### config.mk
export PLATFORM = ihp-sg13g2
export DESIGN_NAME = cell_draw_ctrl
export DESIGN_NICKNAME = d
export VERILOG_FILES = /design/src/rtl/cell_draw_ctrl.sv
export SDC_FILE = /design/constraint.sdc
export NUM_CORES = 1
export LEC_CHECK = 0
export BUFFER_PORTS_ARGS = -buffer_cell sg13g2_buf_4
export CELL_PAD_IN_SITES_DETAIL_PLACEMENT = 0
export CELL_PAD_IN_SITES_GLOBAL_PLACEMENT = 2
export CORE_MARGIN = 35
export CORE_UTILIZATION = 35
export CTS_CLUSTER_DIAMETER = 60
export DETAILED_ROUTE_END_ITERATION = 8
export PLACE_DENSITY_LB_ADDON = 0.1
export SLEW_MARGIN = 40
export SYNTH_ARGS = -nofsm -noshare
export SYNTH_HDL_FRONTEND = slang
export SYNTH_SLANG_ARGS = --single-unit
### constraint.sdc
create_clock -name clock -period 1.6 [get_ports clock]
set_input_delay 0.16 -clock clock [delete_from_list [all_inputs] [get_ports clock]]
set_output_delay 0.16 -clock clock [all_outputs]
set_load 0.01 [all_outputs]
### src/rtl/cell_draw_ctrl.sv
// cell_draw_ctrl: loads a cell X/Y from switches, bounds-checks them, then sweeps the cell's pixels.
// Optional erase input and latched colour are enabled by defining CELL_DRAW_ERASE_EN.
module cell_draw_ctrl #(
  parameter int COORD_W   = 8,
  parameter int CELL_LOG2 = 2,
  parameter int GRID_W    = 40,
  parameter int GRID_H    = 30
) (
  input  logic                         clock,
  input  logic                         reset,
  input  logic                         set,
  input  logic                         go,
`ifdef CELL_DRAW_ERASE_EN
  input  logic                         erase,
`endif
  input  logic [COORD_W-1:0]           coord_in,
  output logic [COORD_W+CELL_LOG2-1:0] pix_x,
  output logic [COORD_W+CELL_LOG2-1:0] pix_y,
  output logic                         write_en,
  output logic                         colour,
  output logic                         busy,
  output logic                         done,
  output logic                         err,
  output logic [2:0]                   state
);

  // CELL_LOG2=0 still needs a one-bit counter; it simply never leaves 0.
  localparam int CNT_W = (CELL_LOG2 > 0) ? 2 * CELL_LOG2 : 1;
  localparam logic [CNT_W-1:0]   CNT_ONE  = CNT_W'(1);
  localparam logic [CNT_W-1:0]   CNT_LAST = (CELL_LOG2 > 0) ? {CNT_W{1'b1}} : {CNT_W{1'b0}};
  localparam logic [COORD_W:0]   GRID_W_L = (COORD_W + 1)'(GRID_W);
  localparam logic [COORD_W:0]   GRID_H_L = (COORD_W + 1)'(GRID_H);

  typedef enum logic [2:0] {
    S_IDLE        = 3'd0,
    S_LOAD_X      = 3'd1,
    S_LOAD_X_WAIT = 3'd2,
    S_LOAD_Y      = 3'd3,
    S_ARMED       = 3'd4,
    S_DRAW        = 3'd5,
    S_DONE        = 3'd6,
    S_GO_REL      = 3'd7
  } state_t;

  state_t             state_q, state_d;
  logic [COORD_W-1:0] x_q, x_d;
  logic [COORD_W-1:0] y_q, y_d;
  logic [CNT_W-1:0]   cnt_q, cnt_d;
  logic               err_q, err_d;
  logic               x_ok_s, y_ok_s;

  // Unsigned compare with one extra bit so a grid of exactly 2^COORD_W cells is legal.
  assign x_ok_s = ({1'b0, coord_in} < GRID_W_L);
  assign y_ok_s = ({1'b0, coord_in} < GRID_H_L);

`ifdef CELL_DRAW_ERASE_EN
  logic erase_q, erase_d;
`endif

  // Register bank with synchronous active-low reset.
  always_ff @(posedge clock) begin
    if (!reset) begin
      state_q <= S_IDLE;
      x_q     <= {COORD_W{1'b0}};
      y_q     <= {COORD_W{1'b0}};
      cnt_q   <= {CNT_W{1'b0}};
      err_q   <= 1'b0;
`ifdef CELL_DRAW_ERASE_EN
      erase_q <= 1'b0;
`endif
    end else begin
      state_q <= state_d;
      x_q     <= x_d;
      y_q     <= y_d;
      cnt_q   <= cnt_d;
      err_q   <= err_d;
`ifdef CELL_DRAW_ERASE_EN
      erase_q <= erase_d;
`endif
    end
  end

  // Next-state, coordinate capture and pixel counter.
  always_comb begin
    state_d = state_q;
    x_d     = x_q;
    y_d     = y_q;
    cnt_d   = cnt_q;
    err_d   = err_q;
`ifdef CELL_DRAW_ERASE_EN
    erase_d = erase_q;
`endif
    case (state_q)
      S_IDLE: begin
        if (set) state_d = S_LOAD_X;
        else     state_d = S_IDLE;
      end
      S_LOAD_X: begin
        if (set) begin
          state_d = S_LOAD_X;
        end else if (x_ok_s) begin
          x_d     = coord_in;
          err_d   = 1'b0;
          state_d = S_LOAD_X_WAIT;
        end else begin
          err_d   = 1'b1;
          state_d = S_IDLE;
        end
      end
      S_LOAD_X_WAIT: begin
        if (set) state_d = S_LOAD_Y;
        else     state_d = S_LOAD_X_WAIT;
      end
      S_LOAD_Y: begin
        if (set) begin
          state_d = S_LOAD_Y;
        end else if (y_ok_s) begin
          y_d     = coord_in;
          err_d   = 1'b0;
          state_d = S_ARMED;
        end else begin
          err_d   = 1'b1;
          state_d = S_LOAD_X_WAIT;
        end
      end
      S_ARMED: begin
        // go has priority over set so a simultaneous press draws.
        if (go) begin
          state_d = S_DRAW;
          cnt_d   = {CNT_W{1'b0}};
`ifdef CELL_DRAW_ERASE_EN
          erase_d = erase;
`endif
        end else if (set) begin
          state_d = S_LOAD_X;
        end else begin
          state_d = S_ARMED;
        end
      end
      S_DRAW: begin
        if (cnt_q == CNT_LAST) begin
          cnt_d   = {CNT_W{1'b0}};
          state_d = S_DONE;
        end else begin
          cnt_d   = cnt_q + CNT_ONE;
          state_d = S_DRAW;
        end
      end
      S_DONE: begin
        state_d = S_GO_REL;
      end
      S_GO_REL: begin
        if (go) state_d = S_GO_REL;
        else    state_d = S_ARMED;
      end
      default: begin
        state_d = S_IDLE;
      end
    endcase
  end

  generate
    if (CELL_LOG2 > 0) begin : g_sub
      assign pix_x = {x_q, cnt_q[CELL_LOG2-1:0]};
      assign pix_y = {y_q, cnt_q[2*CELL_LOG2-1:CELL_LOG2]};
    end else begin : g_nosub
      assign pix_x = x_q;
      assign pix_y = y_q;
    end
  endgenerate

  assign write_en = (state_q == S_DRAW);
  assign busy     = (state_q == S_DRAW);
  assign done     = (state_q == S_DONE);
  assign err      = err_q;
  assign state    = state_q;

`ifdef CELL_DRAW_ERASE_EN
  assign colour = ~erase_q;
`else
  assign colour = 1'b1;
`endif

endmodule
==> metrics.txt <==
Post-Synthesis Cells 138; CTS tree built; Final GP Congestion 0.532; ys flop type dfrbpq_1; Synth area leaders dfrbpq_1 (52%), a21oi_1 (7.6%), o21ai_1 (4.4%); share of post-route cells with drive strength above 1 0.228; Max Clock Skew 3.13 ps; startpoint types flop; most frequent cells in the layout buf_4 (43), tiehi (25), dfrbpq_1 (24); final wirelength 5.26 mm; height of the die 150 um; initial antenna violation count 0; Setup-failing EPs final 0; Sink Count 24; PwrDens 374 nW/um^2; area of the multi-input gates 938 sq um; most common cell after layout, fill and taps aside buf_4; Lkg Pwr 203 nW; CP max-delay cell dfrbpq_1; period utilization 0.774; via/cell ratio 5.33; area delta synth->final 32.6%; Critical Path End Type output pin; largest net degree at the start of global routing 9; Metal3 wire len 2.56 mm; vias in the first global route 1173; routed len/inst 26.0 um; Final Hold Fails 0; Distinct cells, synth 27; post-layout min period 1240 ps; Port Buffers 38; GRT Residual Overflow 0; Worst-Margin Slew 325 ps; Slew HR 0.871; DRT Pass-1 Iters 2; DRT iter0 DRCs 50; Reg area 1180 sq um; core area 6060 sq um; first-pass GRT wire length 7.79 mm; worst skew pair latency 190 ps; Horiz. Die Dim 150 um; Metal4 wire len 15 um; Worst EP required 1440 ps; dpl hpwl 4.44 mm; setup tns final 0 ps; hold slack 145 ps; critical path data arrival time 1080 ps; post-CTS setup buffer count 0; Final Max Tran Viols 0; Post-Syn Area 2260 sq um; RSZ-0062 raised after global routing no; H-tree levels 2; GRT Resource Usage Total 0.0319; Synth Register Bits 24; crit path max fanout 8; cts repair resizes 0; Metal2 Routed Length 2.68 mm; root buffer cell buf_4; worst hold-check path type primary input to flop; critical path class flop to output pin; cell family with most CP delay simple AND/OR/NAND/NOR gates; Fmax achieved 807 MHz; crit path cell chain buf_1 > nand2b_1 > nor2_1 > buf_4; I/O pins 40; via count 1077; Starting Density 0.372; tapcell count 0; nets@finish 216; outcome completed; Syn. warnings 1; max-fanout violation count 0; CTS Buf Count 5; number of max-cap violations 0; Max Root-Sink Buffers 2; Hold Buf Count CTS 0; Worst path max stage delay 230 ps; post-synthesis sequential area ratio 0.521; die area 22600 sq um; post-synth top area cell dfrbpq_1; DRT antenna net count 0; synthesized area per cell 16.3 sq um; worst path bufs/invs 2; num rows 20; Peak VDD IR 2.24 mV; Worst-path clk slew 40 ps; Diodes inserted 0; DRC Markers 0; # fillers 376; post-synth top area share 0.521
## stage by stage
stage               utilization  total power, mW  area, sq um  std cells  worst slack, ps
floorplan                     -            0.855         2430        162              653
global placement          0.481            0.886         2920        197              434
detailed placement        0.481            0.886         2920        197              434
CTS                       0.493             1.13         2990        202              329
global route              0.493             1.16         2990        202              247
finish                    0.493             1.12         2990        202              361
## where the power goes
group          internal [mW]  switching, mW
logic                 0.0245         0.0347
registers              0.814        0.00255
clock network          0.115          0.128
## tightest hold or removal path, delay by kind of cell
kind            cells  cell delay [ps]
buf+inv             1               60
simple gates        1               30
compound gates      1               50
## cell type report
class / instances / area share
clock buffers: 5 / 0.0243
inverters: 5 / 0.00910
multi-input cells: 99 / 0.314
flip-flops and latches: 24 / 0.393
tie cells: 25 / 0.0607
repair buffers: 44 / 0.199
## Yosys cell counts (all sizes together), types with 2 or more instances
library cell	number
nand3	9
and3	3
nor2	8
buf	9
o21ai	11
nand3b	3
dfrbpq	24
nor4	3
nor3	7
a21oi	19
nand2	13
and2	6
inv	5
or3	2
nand2b	8
or2	2
## final timing paths
check,slack [ps],cells past startpoint,start,endpoint
worst max register to register,440,5,state[0]$_SDFF_PN0_,y_q[2]$_SDFFE_PN0P_
worst max-delay path,360,4,state[2]$_SDFF_PN0_,busy
worst min-delay path,140,3,coord_in[0],y_q[0]$_SDFFE_PN0P_
worst min register to register,280,1,y_q[5]$_SDFFE_PN0P_,y_q[5]$_SDFFE_PN0P_
## logic make-up after synthesis
logic type | share of synthesized area
flops | 0.521
mux | 0.00805
compound gates | 0.131
simple gates | 0.277
buf+inv | 0.0595
other cells | 0.00322
## flip-flops by register name, indices dropped and copies added, names as in the netlist
register	count
x_q	8
y_q	8
cnt_q	4
state	3
err	1
## per-layer routing
metal / part of all wire / global-route usage / vias to the layer above
Metal5: 0 / 0 / -
Metal4: 0.0029 / 0 / 0
Metal3: 0.49 / 0.0568 / 8
Metal2: 0.51 / 0.0722 / 474
Metal1: - / - / 595
No activity file was read; power rests on OpenSTA's default activity.
